## config.mk

```make
export PLATFORM = asap7
export DESIGN_NAME = ps2_keyboard_rx_fifo
export DESIGN_NICKNAME = d
export VERILOG_FILES = /design/src/rtl/ps2_keyboard_rx_fifo.sv
export SDC_FILE = /design/constraint.sdc
export NUM_CORES = 1
export LEC_CHECK = 0
export BUFFER_PORTS_ARGS = -buffer_cell BUFx2_ASAP7_75t_R
export CORE_MARGIN = 3
export CORE_UTILIZATION = 50
export CORNER = BC
export DETAILED_ROUTE_END_ITERATION = 8
export PLACE_DENSITY = 0.69
export SYNTH_ARGS = -nofsm -noshare
export SYNTH_HDL_FRONTEND = slang
export SYNTH_SLANG_ARGS = --single-unit
```

## constraint.sdc

```tcl
# times in ps, capacitances in fF
create_clock -name clk -period 265 [get_ports clk]
set_clock_uncertainty 10 [all_clocks]
set_input_delay 0 -clock clk [delete_from_list [all_inputs] [get_ports clk]]
set_output_delay 0 -clock clk [all_outputs]
set_load 5 [all_outputs]
```

## src/rtl/ps2_keyboard_rx_fifo.sv

```systemverilog
// PS/2 keyboard receiver: synchronise, frame, decode E0/F0 prefixes, queue tagged words.
// Word reaches the FIFO SYNC_STAGES+3 clk after the stop-bit edge; a push into a full FIFO drops the word unless popped the same cycle.
module ps2_keyboard_rx_fifo #(
    parameter int FIFO_DEPTH   = 8,
    parameter int TIMEOUT_CYC  = 50000,
    parameter int SYNC_STAGES  = 2,
    parameter int FILTER_BREAK = 1
) (
    input  logic                          clk,
    input  logic                          reset_n,
    input  logic                          PS2KeyboardClk,
    input  logic                          PS2KeyboardData,
    input  logic                          rd_en,
    output logic [9:0]                    IO_to_memcon_data,
    output logic                          fifo_empty,
    output logic                          fifo_full,
    output logic [$clog2(FIFO_DEPTH):0]   fifo_count,
    output logic                          frame_err,
    output logic                          overflow,
    output logic [7:0]                    led
);
    localparam int AW = $clog2(FIFO_DEPTH);
    localparam int CW = AW + 1;
    localparam int TW = $clog2(TIMEOUT_CYC + 1);

    typedef enum logic [1:0] {IDLE, DATA, PARITY, STOP} state_t;

    logic [SYNC_STAGES-1:0] clk_sync;
    logic [SYNC_STAGES-1:0] dat_sync;
    logic                   clk_prev;
    logic                   clk_s;
    logic                   dat_s;
    logic                   ps2_fall;

    state_t      state, state_nxt;
    logic [7:0]  sh, sh_nxt;
    logic [2:0]  bit_cnt, bit_cnt_nxt;
    logic        par_ok, par_ok_nxt;
    logic        err_nxt;
    logic        bvld_nxt;
    logic        timeout;
    logic [TW-1:0] tcnt;

    logic        byte_vld;
    logic [7:0]  byte_dat;
    logic        ext;
    logic        brk;
    logic        push_vld;
    logic [9:0]  push_dat;

    logic [9:0]    mem [FIFO_DEPTH];
    logic [AW-1:0] wr_ptr;
    logic [AW-1:0] rd_ptr;
    logic [CW-1:0] count;
    logic          pop;
    logic          push_ok;

    // Both lines idle high, so the synchronisers reset to 1 to avoid a fake edge.
    always_ff @(posedge clk) begin
        if (!reset_n) begin
            clk_sync <= '1;
            dat_sync <= '1;
            clk_prev <= 1'b1;
        end else begin
            clk_sync <= {clk_sync[SYNC_STAGES-2:0], PS2KeyboardClk};
            dat_sync <= {dat_sync[SYNC_STAGES-2:0], PS2KeyboardData};
            clk_prev <= clk_s;
        end
    end

    assign clk_s    = clk_sync[SYNC_STAGES-1];
    assign dat_s    = dat_sync[SYNC_STAGES-1];
    assign ps2_fall = clk_prev & ~clk_s;

    always_comb begin
        state_nxt   = state;
        sh_nxt      = sh;
        bit_cnt_nxt = bit_cnt;
        par_ok_nxt  = par_ok;
        err_nxt     = 1'b0;
        bvld_nxt    = 1'b0;
        timeout     = 1'b0;
        if (ps2_fall) begin
            case (state)
                IDLE: begin
                    if (!dat_s) begin
                        state_nxt   = DATA;
                        bit_cnt_nxt = 3'd0;
                    end else begin
                        err_nxt = 1'b1;
                    end
                end
                DATA: begin
                    sh_nxt[bit_cnt] = dat_s;
                    bit_cnt_nxt     = bit_cnt + 3'd1;
                    if (bit_cnt == 3'd7) begin
                        state_nxt = PARITY;
                    end
                end
                PARITY: begin
                    par_ok_nxt = ^{sh, dat_s};
                    state_nxt  = STOP;
                end
                STOP: begin
                    if (dat_s && par_ok) begin
                        bvld_nxt = 1'b1;
                    end else begin
                        err_nxt = 1'b1;
                    end
                    state_nxt = IDLE;
                end
                default: state_nxt = IDLE;
            endcase
        end else if (state != IDLE && tcnt == TW'(TIMEOUT_CYC - 1)) begin
            state_nxt = IDLE;
            err_nxt   = 1'b1;
            timeout   = 1'b1;
        end
    end

    always_ff @(posedge clk) begin
        if (!reset_n) begin
            state     <= IDLE;
            sh        <= '0;
            bit_cnt   <= '0;
            par_ok    <= 1'b0;
            frame_err <= 1'b0;
            byte_vld  <= 1'b0;
            byte_dat  <= '0;
        end else begin
            state     <= state_nxt;
            sh        <= sh_nxt;
            bit_cnt   <= bit_cnt_nxt;
            par_ok    <= par_ok_nxt;
            frame_err <= err_nxt;
            byte_vld  <= bvld_nxt;
            if (bvld_nxt) begin
                byte_dat <= sh;
            end
        end
    end

    always_ff @(posedge clk) begin
        if (!reset_n) begin
            tcnt <= '0;
        end else if (ps2_fall || state == IDLE || timeout) begin
            tcnt <= '0;
        end else begin
            tcnt <= tcnt + TW'(1);
        end
    end

    // Prefix bytes only arm the flags; the next ordinary byte carries and clears them.
    always_ff @(posedge clk) begin
        if (!reset_n) begin
            ext      <= 1'b0;
            brk      <= 1'b0;
            push_vld <= 1'b0;
            push_dat <= '0;
        end else begin
            push_vld <= 1'b0;
            if (timeout) begin
                ext <= 1'b0;
                brk <= 1'b0;
            end else if (byte_vld) begin
                if (byte_dat == 8'hE0) begin
                    ext <= 1'b1;
                end else if (byte_dat == 8'hF0) begin
                    brk <= 1'b1;
                end else begin
                    push_vld <= (FILTER_BREAK == 0) || !brk;
                    push_dat <= {ext, brk, byte_dat};
                    ext      <= 1'b0;
                    brk      <= 1'b0;
                end
            end
        end
    end

    assign pop     = rd_en && (count != '0);
    assign push_ok = push_vld && (!fifo_full || pop);

    always_ff @(posedge clk) begin
        if (push_ok) begin
            mem[wr_ptr] <= push_dat;
        end
    end

    always_ff @(posedge clk) begin
        if (!reset_n) begin
            wr_ptr   <= '0;
            rd_ptr   <= '0;
            count    <= '0;
            overflow <= 1'b0;
            led      <= '0;
        end else begin
            overflow <= push_vld && !push_ok;
            if (push_ok) begin
                wr_ptr <= wr_ptr + AW'(1);
                if (!push_dat[8]) begin
                    led <= push_dat[7:0];
                end
            end
            if (pop) begin
                rd_ptr <= rd_ptr + AW'(1);
            end
            count <= count + CW'(push_ok) - CW'(pop);
        end
    end

    assign fifo_count        = count;
    assign fifo_empty        = (count == '0);
    assign fifo_full         = (count == CW'(FIFO_DEPTH));
    assign IO_to_memcon_data = fifo_empty ? '0 : mem[rd_ptr];

endmodule

```

---- Word level (Yosys, flattened, before mapping) ----
Memories as Yosys holds them, arrays and structs flattened. A register that Yosys moved wholly into a read port is not among the register bits.
Index checks and enable logic that the tools add are counted.
word-level totals
  memories kept ........................... 1
  input port bits ......................... 5
  register bits ........................... 77
  logic and storage cells ................. 106
  output and inout bits ................... 26
  bits in writable memories ............... 80
operators by class
  bitwise gates (word level) .............. 8
  equal/unequal tests ..................... 12
  multiplexer cells ....................... 27
  reductions and logical operators ........ 30
  $lt $le $gt $ge ......................... 2
  $add $sub $neg .......................... 6
memories
  name  words  width  read ports  clocked after Yosys merged registers in  wr ports  line  RTL
  mem   8      10     1           1                                        1         51    logic [9:0] mem [FIFO_DEPTH];
operators by type and width
  operator                                                              count
  16-bit by 1-bit adder with 16-bit output, second input constant       1
  16-bit equality test, second input constant                           1
  8-bit equality test, second input constant                            2
  1-bit two-way mux                                                     14
  10-bit two-way mux                                                    1
  2-bit AND reduction                                                   5
  3-bit by 1-bit adder with 3-bit output, second input constant         3
  3-bit two-way mux                                                     3
  9-bit parity                                                          1
  8-bit bitwise mux                                                     1
  2-bit two-way mux                                                     4
  2-bit one-hot mux with 4 select lines                                 1
  1-bit NOT                                                             7
  1-bit logical AND                                                     6
  3-bit != test, second input constant                                  2
  3-bit one-hot mux with 2 select lines                                 1
  3-bit AND reduction                                                   2
  2-bit nonzero test                                                    3
  5-bit OR reduction                                                    1
  4-bit by 1-bit adder with 4-bit output                                1
  2-bit equality test, second input constant                            2
  4-bit equality test, second input constant                            1
  4-bit zero test                                                       1
  3-bit by 4-bit < comparator with 1-bit output, second input constant  1
  14 further kinds                                                      20

---- Longest topological paths before layout ----
Gate-level depths: netlist (run 1).
  word-level depth ........................ 6
  depth in mapped cells ................... 10
  gate-level depth less buffers ........... 10

---- Worst setup path after synthesis (run 1) ----
OpenSTA, ideal clock, no wires.
  kind .................................... register to register
  start ................................... register count[0], in the netlist fifo_count[0]
  end ..................................... register count[2], in the netlist fifo_count[2]
  path buffers ............................ 0
  library setup time ...................... 15.0 ps
  required time ........................... 240.0 ps
  stages on the path, launching flop included .. 11
  period minus slack after synthesis ...... 264.1 ps
  arrival time ............................ 239.1 ps
  path slack .............................. 0.9 ps
  cells stage by stage .................... DFFHQNx1 -> AND3x1 -> NAND2x1 -> INVx1 -> OR2x2 -> AO21x1 -> NAND2x1 -> FAx1 -> XNOR2x2 -> XNOR2x2 -> AND2x2
on the way
  cells in the longest elaborated chain, start to end .. 6
  elaborated cells on any way between the ends .. 8
  classes of those cells .................. add/sub (2); eq/ne (1); reduce/logical (5)
ends and longest elaborated chain
  element                                                           line      RTL
  start: declaration                                                54        logic [CW-1:0] count;
  start signal: assignment                                          207       count <= count + CW'(push_ok) - CW'(pop);
  4-bit equality test / 4-bit nonzero test (equally long branches)  213, 180
  1-bit zero test / 1-bit logical AND (equally long branches)       181, 180
  1-bit logical OR                                                  181       assign push_ok = push_vld && (!fifo_full || pop);
  1-bit logical AND                                                 181
  4-bit by 1-bit adder with 4-bit output                            207
  4-bit by 1-bit subtractor with 4-bit output *                     207
Every way passes the cells marked *; elsewhere a longest branch is shown, timed or not.
A chain may end at the register's enable or synchronous reset.

==> impl_results.md, run 1 <==
* Bufs and invs on worst path at 2
* Max IR drop VDD at 7.93 mV
* Layout Utilization at 56.9%
* Final wirelength at 1870 um
* Slowest stage delay, CP at 45 ps
* Max-slew violations at 0
* Kind of critical path: flip-flop to output port
* Synth Register Bits at 160
* Slew @ Worst Pin at 110 ps
* # port buffers at 30
* MaxCap Viol Count at 0
* M3 Routed Length at 981 um
* Unrepaired setup endpoints after global routing: no
* Final Hold Viols at 0
* Ys async rst share at 0%
* Distinct cell type count after synthesis at 33
* Pin count of the biggest net entering global routing at 81
* CP Max Fanout at 80
* Routed len/inst at 1.91 um
* Clk sink count at 160
* Inserted Diodes at 0
* M4 WL at 99 um
* Die H at 20.6 um
* Total congestion overflow at 0
* WP data required at 255 ps
* Total nets after synthesis at 829
* DRC errors left at 0
* Via count of the first global-routing pass at 6438
* Critical-path top delay cell: DFFHQNx2
* Worst Hold Slack at 4.67 ps
* Via-to-Cell Ratio at 7.03
* Mapped cell area at 106 um2
* Top_reg_cell synth: DFFHQNx1
* Wl on M2 at 740 um
* Final cell count without fillers at 983
* Minimum clock period at 273 ps
* Avg Cell Area, Syn at 0.129 um2
* Placed cells at 926
* Relative slew slack at 65.6%
* CP arrival at 263 ps
* Worst-path clk slew at 13 ps
* Setup crit start kind: flip-flop
* DR iter-0 viols at 172
* CTS H-tree depth at 4
* Fmax at 3670 MHz
* Placer congestion estimate at 0.555
* Final Setup Violations at 8
* Core box area at 208 um2
* Layout cell share with drive strength beyond 1 at 37.2%
* Syn-to-layout area delta at 11.1%
* First-pass GRT wire length at 3010 um
* Rows at 53
* Max clock buf depth at 2
* Worst-Skew Late Latency at 63 ps
* Synthesis Warnings at 1
* Io pins at 31
* Post-synthesis cell count at 823
* Failing checks: negative setup slack
* Via count at 6914
* CP endpoint kind: output port
* Post CTS Setup Buffer Count at 0
* Root buffer cell: BUFx4
* Leakage at 84.2 nW
* DRT antenna net count at 0
* Crit path cell chain: BUFx16f, OA211x2, OR3x1, AND3x1, BUFx2
* Run status: finished, violations left
* DR pass1 iterations at 4
* Crit share post-route at 103%
* CTS tree: done
* Detail Placement HPWL at 1310 um
* Worst min-delay path category: input pin to flip-flop
* Power per Cell Area at 22800 nW/um2
* Die area at 424 um2
* All-Layer GR Usage at 5.24%
* Design Power at 2.69 mW
* Post-route setup slack at -7.62 ps
* Initial core utilization at 51.2%
* DIE WIDTH at 20.6 um
* Sequential fraction of the synthesis area at 43.9%
* Layout Nets at 870
* Cts bufs inserted at 17
* Top Family by Delay on Critical Path: flip-flops
[sequential cells by signal (all words and copies together), names as in the netlist, 2 cells and up, named ones only]
signal / cells
sh: 8
bit_cnt: 3
led: 8
push_dat: 10
byte_dat: 8
mem: 80
rd_ptr: 3
tcnt: 16
state: 2
dat_sync: 2
fifo_count: 4
clk_sync: 2
wr_ptr: 3
[layout make-up]
cell class | count | area, um2
flip-flops and latches | 160 | 46.7
well taps | 106 | 3.09
fillers | 1028 | 89.7
clock inverters | 2 | 0.146
inverters | 101 | 4.43
clock buffers | 30 | 6.59
repair buffers | 73 | 5.82
multi-input cells | 511 | 51.4
[what timing repair did]
action | CTS | global route
resized for setup | 2 | 3
endpoints found under the setup margin | 5 | 6
gates cloned | 0 | 0
hold buffers | 25 | 0
endpoints found under the hold margin | 42 | 0
pin swaps | 0 | 1
[logic make-up (layout without fill, tap and decap cells)]
kind of cell / after synthesis / count (layout) / share of synthesized area [%]
flip-flops: 160 / 160 / 43.9
AND/OR/NAND/NOR: 282 / 282 / 24.1
adder cells (fa/ha/maj): 1 / 1 / 0.192
AO/OA/AOI/OAI: 210 / 210 / 21.4
buffers and inverters: 152 / 206 / 7.80
XOR/XNOR: 18 / 18 / 2.71
[through the flow]
step,setup TNS [ps],cell area [um2],setup WS (ps)
3_5_place_dp,0,109,25.1
3_3_place_gp,0,109,29.0
2_1_floorplan,0,106,0.851
6_report,-49.2,118,-7.62
5_1_grt,0,118,0.134
4_1_cts,0,118,5.88
[worst reg2reg max path: cells and delay by family (launching register included)]
| kind | cells | stage delay (ps) |
|---|---|---|
| fa+ha+maj | 1 | 19 |
| flops | 1 | 40 |
| xor+xnor | 2 | 48 |
| simple gates | 5 | 84 |
| buf+inv | 1 | 10 |
| compound gates | 1 | 19 |
[path summary, 6_finish.rpt]
check / end / slack (ps) / cells past startpoint / startpoint
min reg2reg: dat_sync[1] / 21 / 1 / dat_sync[0]
max reg2reg: fifo_count[2] / 30 / 10 / fifo_count[2]
max: IO_to_memcon_data[4] / -8 / 5 / flip-flop
min: frame_err / 5 / 7 / reset_n
[where the power goes]
| group | internal (mW) | switching, mW |
|---|---|---|
| registers | 0.947 | 0.0171 |
| clock network | 0.702 | 0.351 |
| logic | 0.314 | 0.362 |
| total | 1.96 | 0.730 |
[Yosys cell counts, types with 2 or more instances]
library cell	number	area share, %
AND2x2	30	2.5
AND3x1	31	2.5
AND4x1	10	0.96
AND4x2	2	0.22
AO21x1	33	2.7
AOI21x1	13	1.4
BUFx2	48	3.3
BUFx6f	2	0.27
DFFHQNx1	160	44
INVx1	101	4.2
NAND2x1	142	12
NAND3x1	4	0.60
NOR2x1	4	0.33
OA211x2	80	8.8
OA21x2	75	7.2
OAI21x1	5	0.55
OR2x2	7	0.58
OR3x1	33	2.7
OR3x4	2	0.25
OR4x1	12	1.2
XNOR2x2	13	2.0
XOR2x2	5	0.75
[cells in the final DEF, fill, tap and decap left out, types with 2 or more instances in the layout]
master      n
OR2x2       7
NOR2x1      4
AND3x1     31
AO21x1     33
AND4x2      2
BUFx10     16
XNOR2x2    13
OA21x2     75
XOR2x2      5
BUFx24      5
BUFx4f      3
INVx1     100
BUFx3      17
AND4x1     10
INVx3       2
OA211x2    80
NAND3x1     4
AND2x2     30
BUFx12      2
OAI21x1     5
OR3x1      33
NAND2x1   142
OR4x1      12
AOI21x1    13
BUFx2      58
OR3x4       2
DFFHQNx1  159
[layer usage]
layer  up-vias  GRT usage (%)
M5           2           1.62
M6           0              0
M3         234           11.1
M7           -              0
M1        2829              -
M2        3797           11.0
M4          52           1.52
Power figures use the tool's default switching activity.
==> run 2, diff against run 1 <==
--- a/config.mk
+++ b/config.mk
@@ -10,7 +10,7 @@
 export CORE_UTILIZATION = 50
 export CORNER = BC
 export DETAILED_ROUTE_END_ITERATION = 8
-export PLACE_DENSITY = 0.69
+export PLACE_DENSITY = 0.71
 export SYNTH_ARGS = -nofsm -noshare
 export SYNTH_HDL_FRONTEND = slang
 export SYNTH_SLANG_ARGS = --single-unit
==> constraint.sdc (replaced) <==
# times in ps, capacitances in fF
create_clock -name clk -period 230 [get_ports clk]
set_clock_uncertainty 10 [all_clocks]
set_input_delay 0 -clock clk [delete_from_list [all_inputs] [get_ports clk]]
set_output_delay 0 -clock clk [all_outputs]
set_load 5 [all_outputs]
==> run 2 against run 1 <==
  * The flow still finishes with violations (negative setup slack)
  * Flip-flop and latch count stayed put
  * Count of clock-buffer cells in the layout shrank 5
  * Die area unchanged
  * Sequential power grew 16%
  * Cell area is 2.1% higher
==> impl_results.md, run 2 (synthesis results as in run 1) <==
* Run status: finished, violations left
* Failing checks: negative setup slack
* Setup crit start kind: flip-flop
* Minimum clock period at 247 ps
* Largest register FFs at 80 (unchanged)
* Leakage at 88.1 nW (+4.7%)
* Rows at 53 (unchanged)
* Final Hold Viols at 0 (unchanged)
* Largest registers: mem x80, tcnt x16, push_dat x10
* Relative slew slack at 74.6% (+9.0 points)
* DIE WIDTH at 20.6 um (unchanged)
* Unrepaired setup endpoints after global routing: yes
* Wl on M2 at 748 um (+1.1%)
* Slew @ Worst Pin at 81.2 ps (-28.8 ps)
* Syn-to-layout area delta at 13.4%
* Via-to-Cell Ratio at 7.05 (+0.22%)
* CTS H-tree depth at 4 (unchanged)
* Seq. cell area at 46.7 um2 (about the same)
* Initial core utilization at 51.2% (unchanged)
* DRT antenna net count at 0 (unchanged)
* Final wirelength at 1920 um (+2.6%)
* Max clock buf depth at 2 (unchanged)
* CP Max Fanout at 5 (-94%)
* Root buffer cell: BUFx4
* Crit path cell chain: BUFx6f, BUFx4f, NAND2x1, OA211x2, OR3x1, AND3x1, BUFx3
* M4 WL at 131 um (+32%)
* Detail Placement HPWL at 1350 um (+3.5%)
* First-pass GRT wire length at 3080 um (+2.6%)
* Kind of critical path: flip-flop to output port
* Layout cell share with drive strength beyond 1 at 39.5% (+2.3 points)
* Io pins at 31 (unchanged)
* Inserted Diodes at 0 (unchanged)
* Reg2Reg Setup Slack at -2 ps (-32 ps)
* Core box area at 208 um2 (unchanged)
* Clk sink count at 160 (unchanged)
* Power per Cell Area at 25900 nW/um2 (+14%)
* All-Layer GR Usage at 5.36% (+0.12 points)
* Worst-path clk slew at 13 ps (about the same)
* Cts bufs inserted at 17 (unchanged)
* Post-route setup slack at -16.9 ps (-9.27 ps)
* Via count of the first global-routing pass at 6534 (+1.5%)
* Leading cell type in the layout, fill and taps excluded: DFFHQNx1
* CP endpoint kind: output port
* Crit share post-route at 107%
* # port buffers at 30 (unchanged)
* R2r startpoint: fifo_count[2]
* Layout Utilization at 58.0% (+1.2 points)
* DR iter-0 viols at 200 (+16%)
* Die H at 20.6 um (unchanged)
* CP arrival at 237 ps (-26 ps)
* Routed len/inst at 1.92 um (+0.57%)
* M3 Routed Length at 1000 um (+2.1%)
* Fin area at 121 um2 (+2.1%)
* Critical-path top delay cell: DFFHQNx2
* DRC errors left at 0 (unchanged)
* Reg with most FFs: mem
* Most frequent cells in the layout: DFFHQNx1 (157), NAND2x1 (140), INVx1 (98)
* Die area at 424 um2 (unchanged)
* Placer congestion estimate at 0.550 (-1.0%)
* CTS tree: done
* Final Setup Violations at 11 (+3)
* DR pass1 iterations at 5 (+1)
* Total congestion overflow at 0 (unchanged)
* # fillers at 1046 (+1.8%)
* Layout Nets at 890 (+2.3%)
* Max-slew violations at 0 (unchanged)
* Worst-Skew Late Latency at 63 ps (about the same)
* WP data required at 220 ps (-35 ps)
* Slowest stage delay, CP at 49 ps (+4 ps)
* Fmax at 4050 MHz
* Post-DP Area at 112 um2 (+1.9%)
* Via count at 7070 (+2.3%)
* Worst min-delay path category: input pin to flip-flop
* Pin count of the biggest net entering global routing at 40 (-51%)
* Max IR drop VDD at 9.20 mV (+16%)
* Area occupied by multi-input gates at 51.7 um2 (+0.48%)
* Hold path startpoint: reset_n
* MaxCap Viol Count at 0 (unchanged)
run 2: cell type report:
class | instances | area share, %
timing repair buffer | 93 | 6.86
sequential | 160 | 38.7
clock inverter | 7 | 0.677
clock buffer | 25 | 4.65
tap | 106 | 2.56
inverter | 101 | 3.71
multi-input combinational | 511 | 42.8
run 2: path summary, 6_finish.rpt:
check                                            end  cells past startpoint
worst max-delay path            IO_to_memcon_data[8]                      7
worst min-delay path                        tcnt[11]                      6
worst max register to register         fifo_count[2]                     10
worst min register to register           dat_sync[1]                      1
run 2: critical path, delay by kind of cell (launching register included):
family,cells,cell delay [ps]
simple gates,3,43
flops,1,49
buf+inv,3,53
compound gates,1,27
run 2: routing by layer:
metal | share of wire, % | global-route usage (%)
M7 | 0 | 0
M3 | 52 | 11.6
M5 | 2.1 | 1.39
M6 | 0 | 0
M2 | 39 | 11.3
M4 | 6.8 | 1.39
run 2: through the flow:
stage / instances / total power, mW / hold slack (ps) / worst slack [ps] / TNS (ps)
2_1_floorplan: 823 / 1.78 / -5.45 / -13.5 / -13.5
3_3_place_gp: 943 / 1.95 / 6.33 / -0.537 / -0.537
3_5_place_dp: 943 / 1.96 / 6.27 / -5.80 / -5.80
4_1_cts: 999 / 3.10 / 0.422 / -14.2 / -128
5_1_grt: 1003 / 3.20 / 3.14 / -24.8 / -207
6_report: 1003 / 3.12 / 3.10 / -16.9 / -112
run 2: what timing repair did:
action,CTS,global route
hold buffers,24,0
endpoints found under the hold margin,57,0
gates resized for setup,13,8
setup buffers,0,1
pin swaps,3,0
endpoints found under the setup margin,11,12
gates cloned,0,3
run 2: power by group:
group | total, mW | internal (mW) | switching, mW
Combinational | 0.869 | 0.428 | 0.441
Sequential | 1.12 | 1.09 | 0.0251
Clock | 1.14 | 0.710 | 0.427
==> run 3, diff against run 2 <==
==> constraint.sdc (replaced) <==
# times in ps, capacitances in fF
create_clock -name clk -period 220 [get_ports clk]
set_clock_uncertainty 10 [all_clocks]
set_input_delay 0 -clock clk [delete_from_list [all_inputs] [get_ports clk]]
set_output_delay 0 -clock clk [all_outputs]
set_load 5 [all_outputs]
==> run 3 against run 2 <==
  * The flow still finishes with violations (negative setup slack)
  * Hold slack improved by 3.7 ps
  * Global-route usage rose by 0.13 points
  * Utilization rose by 0.29 points
  * Non-clock buffer count rose by 10
  * Cell area rose by 0.50%
  * Die area did not move
  * Sequential power rose by 4%
  * Cell count rose by 1.0%
  * Largest cell class unchanged
  * Largest power group is now sequential cells
==> impl_results.md, run 3 (synthesis results as in run 1) <==
* Setup WS pre-CTS at -15.9 ps (-10.1 ps)
* Core box area at 208 um2 (unchanged)
* MaxCap Viol Count at 0 (unchanged)
* Worst-Skew Late Latency at 63 ps (about the same)
* Cts bufs inserted at 17 (unchanged)
* Largest registers: mem x80, tcnt x16, push_dat x10
* Inserted Diodes at 0 (unchanged)
* Worst min-delay path category: input pin to flip-flop
* Reg with most FFs: mem
* CP Max Fanout at 40 (+35)
* Max IR drop VDD at 8.48 mV (-7.8%)
* Syn-to-layout area delta at 14.0%
* Final wirelength at 2040 um (+6.2%)
* Setup crit start kind: flip-flop
* DR pass1 iterations at 4 (-1)
* Max clock buf depth at 2 (unchanged)
* Leakage at 89.2 nW (+1.2%)
* DRC errors left at 0 (unchanged)
* Rows at 53 (unchanged)
* Max-slew violations at 0 (unchanged)
* # port buffers at 30 (unchanged)
* Die area at 424 um2 (unchanged)
* Via count at 7203 (+1.9%)
* Detail Placement HPWL at 1370 um (+1.2%)
* # fillers at 1017 (-2.8%)
* Post-DP Area at 112 um2 (+0.63%)
* Slew @ Worst Pin at 70.6 ps (-10.6 ps)
* CTS H-tree depth at 4 (unchanged)
* Clk sink count at 160 (unchanged)
* Placer congestion estimate at 0.564 (+2.5%)
* Io pins at 31 (unchanged)
* Unrepaired setup endpoints after global routing: yes
* First-pass GRT wire length at 3140 um (+1.7%)
* Most frequent cells in the layout: DFFHQNx1 (157), NAND2x1 (138), INVx1 (98)
* Via-to-Cell Ratio at 7.11 (+0.88%)
* Layout Nets at 900 (+1.1%)
* Total congestion overflow at 0 (unchanged)
* Routed len/inst at 2.02 um (+5.1%)
* Worst-path clk slew at 12 ps (about the same)
* Layout cell share with drive strength beyond 1 at 40.4% (+0.89 points)
* Crit share post-route at 112%
* Root buffer cell: BUFx4
* Final Hold Viols at 0 (unchanged)
* Via count of the first global-routing pass at 6613 (+1.2%)
* Leading cell type in the layout, fill and taps excluded: DFFHQNx1
* Relative slew slack at 77.9% (+3.3 points)
* All-Layer GR Usage at 5.50% (+0.13 points)
* Post-route setup slack at -26.5 ps (-9.65 ps)
* Initial core utilization at 51.2% (unchanged)
* Kind of critical path: flip-flop to output port
* Failing checks: negative setup slack
* Power per Cell Area at 26600 nW/um2 (+2.9%)
* Run status: finished, violations left
* WP data required at 210 ps (-10 ps)
* Largest register FFs at 80 (unchanged)
* Final Setup Violations at 11 (unchanged)
* DR iter-0 viols at 222 (+11%)
* Minimum clock period at 247 ps
* CP arrival at 237 ps (about the same)
* Die H at 20.6 um (unchanged)
* DIE WIDTH at 20.6 um (unchanged)
* Pin count of the biggest net entering global routing at 41 (+2.5%)
* Fmax at 4060 MHz
* CP endpoint kind: output port
* CTS tree: done
* Setup TNS at -240 ps (-127 ps)
* DRT antenna net count at 0 (unchanged)
* Fin area at 121 um2 (+0.50%)
-- run 3: cell count changes in the layout (fill, tap and decap cells not counted), moves of 2 or more --
cell | before | now
BUFx24 | 3 | 1
BUFx3 | 32 | 43
BUFx2 | 48 | 51
NAND2x1 | 140 | 138
BUFx4f | 3 | 1
BUFx12 | 3 | 7
NAND2x2 | 3 | 5
-- run 3: critical path, stage by stage, from the launching register on --
cell      delay (ps)
DFFHQNx2          52
BUFx12f           24
NAND2x1            8
OA211x2           27
OR3x1             21
AND3x1            15
BUFx3             18
-- run 3: area by class of cell --
| cell class | count | area, um2 | area share (%) |
|---|---|---|---|
| clock buffer | 28 | 5.70 | 4.70 |
| clock inverter | 4 | 0.321 | 0.265 |
| inverter | 101 | 4.48 | 3.69 |
| multi-input combinational | 511 | 51.9 | 42.8 |
| sequential | 160 | 46.7 | 38.5 |
| tap | 106 | 3.09 | 2.55 |
| timing repair buffer | 103 | 9.05 | 7.47 |
-- run 3: timing repair --
item,in CTS,in global routing
endpoints found under the setup margin,31,29
hold endpoints to repair,81,0
gates resized for setup,18,6
pin swaps,8,4
gates cloned,0,5
hold buffers,24,0
setup buffers,1,0
-- run 3: power by group --
group          switching (mW)  internal, mW  leakage (nW)
registers              0.0271          1.14          26.0
logic                   0.461         0.438          57.5
clock network           0.427         0.734          5.66
total                   0.915          2.31          89.2
-- run 3: metrics by stage --
stage	power, mW	cells	util (%)	hold WS, ps
after floorplan	1.86	823	-	-5.45
after global placement	2.04	951	54.0	6.51
final	3.23	1013	58.3	6.78
after detailed placement	2.05	951	54.0	6.41
after CTS	3.24	1008	58.1	4.31
after global routing	3.30	1013	58.3	6.72
-- run 3: final timing paths --
path | startpoint | end | slack, ps | cells after the start
max | flip-flop | IO_to_memcon_data[7] | -27 | 6
min | reset_n | clk_prev | 7 | 7
max reg2reg | fifo_count[2] | fifo_count[2] | -11 | 9
min reg2reg | dat_sync[0] | dat_sync[1] | 21 | 1
-- run 3: layer usage --
| metal | vias up | routed length, um | track usage [%] |
|---|---|---|---|
| M1 | 2888 | - | - |
| M2 | 3960 | 777 | 11.5 |
| M3 | 312 | 1060 | 11.9 |
| M4 | 41 | 164 | 1.69 |
| M5 | 2 | 37 | 1.38 |
| M6 | 0 | 1 | 0 |
| M7 | - | 0 | 0 |
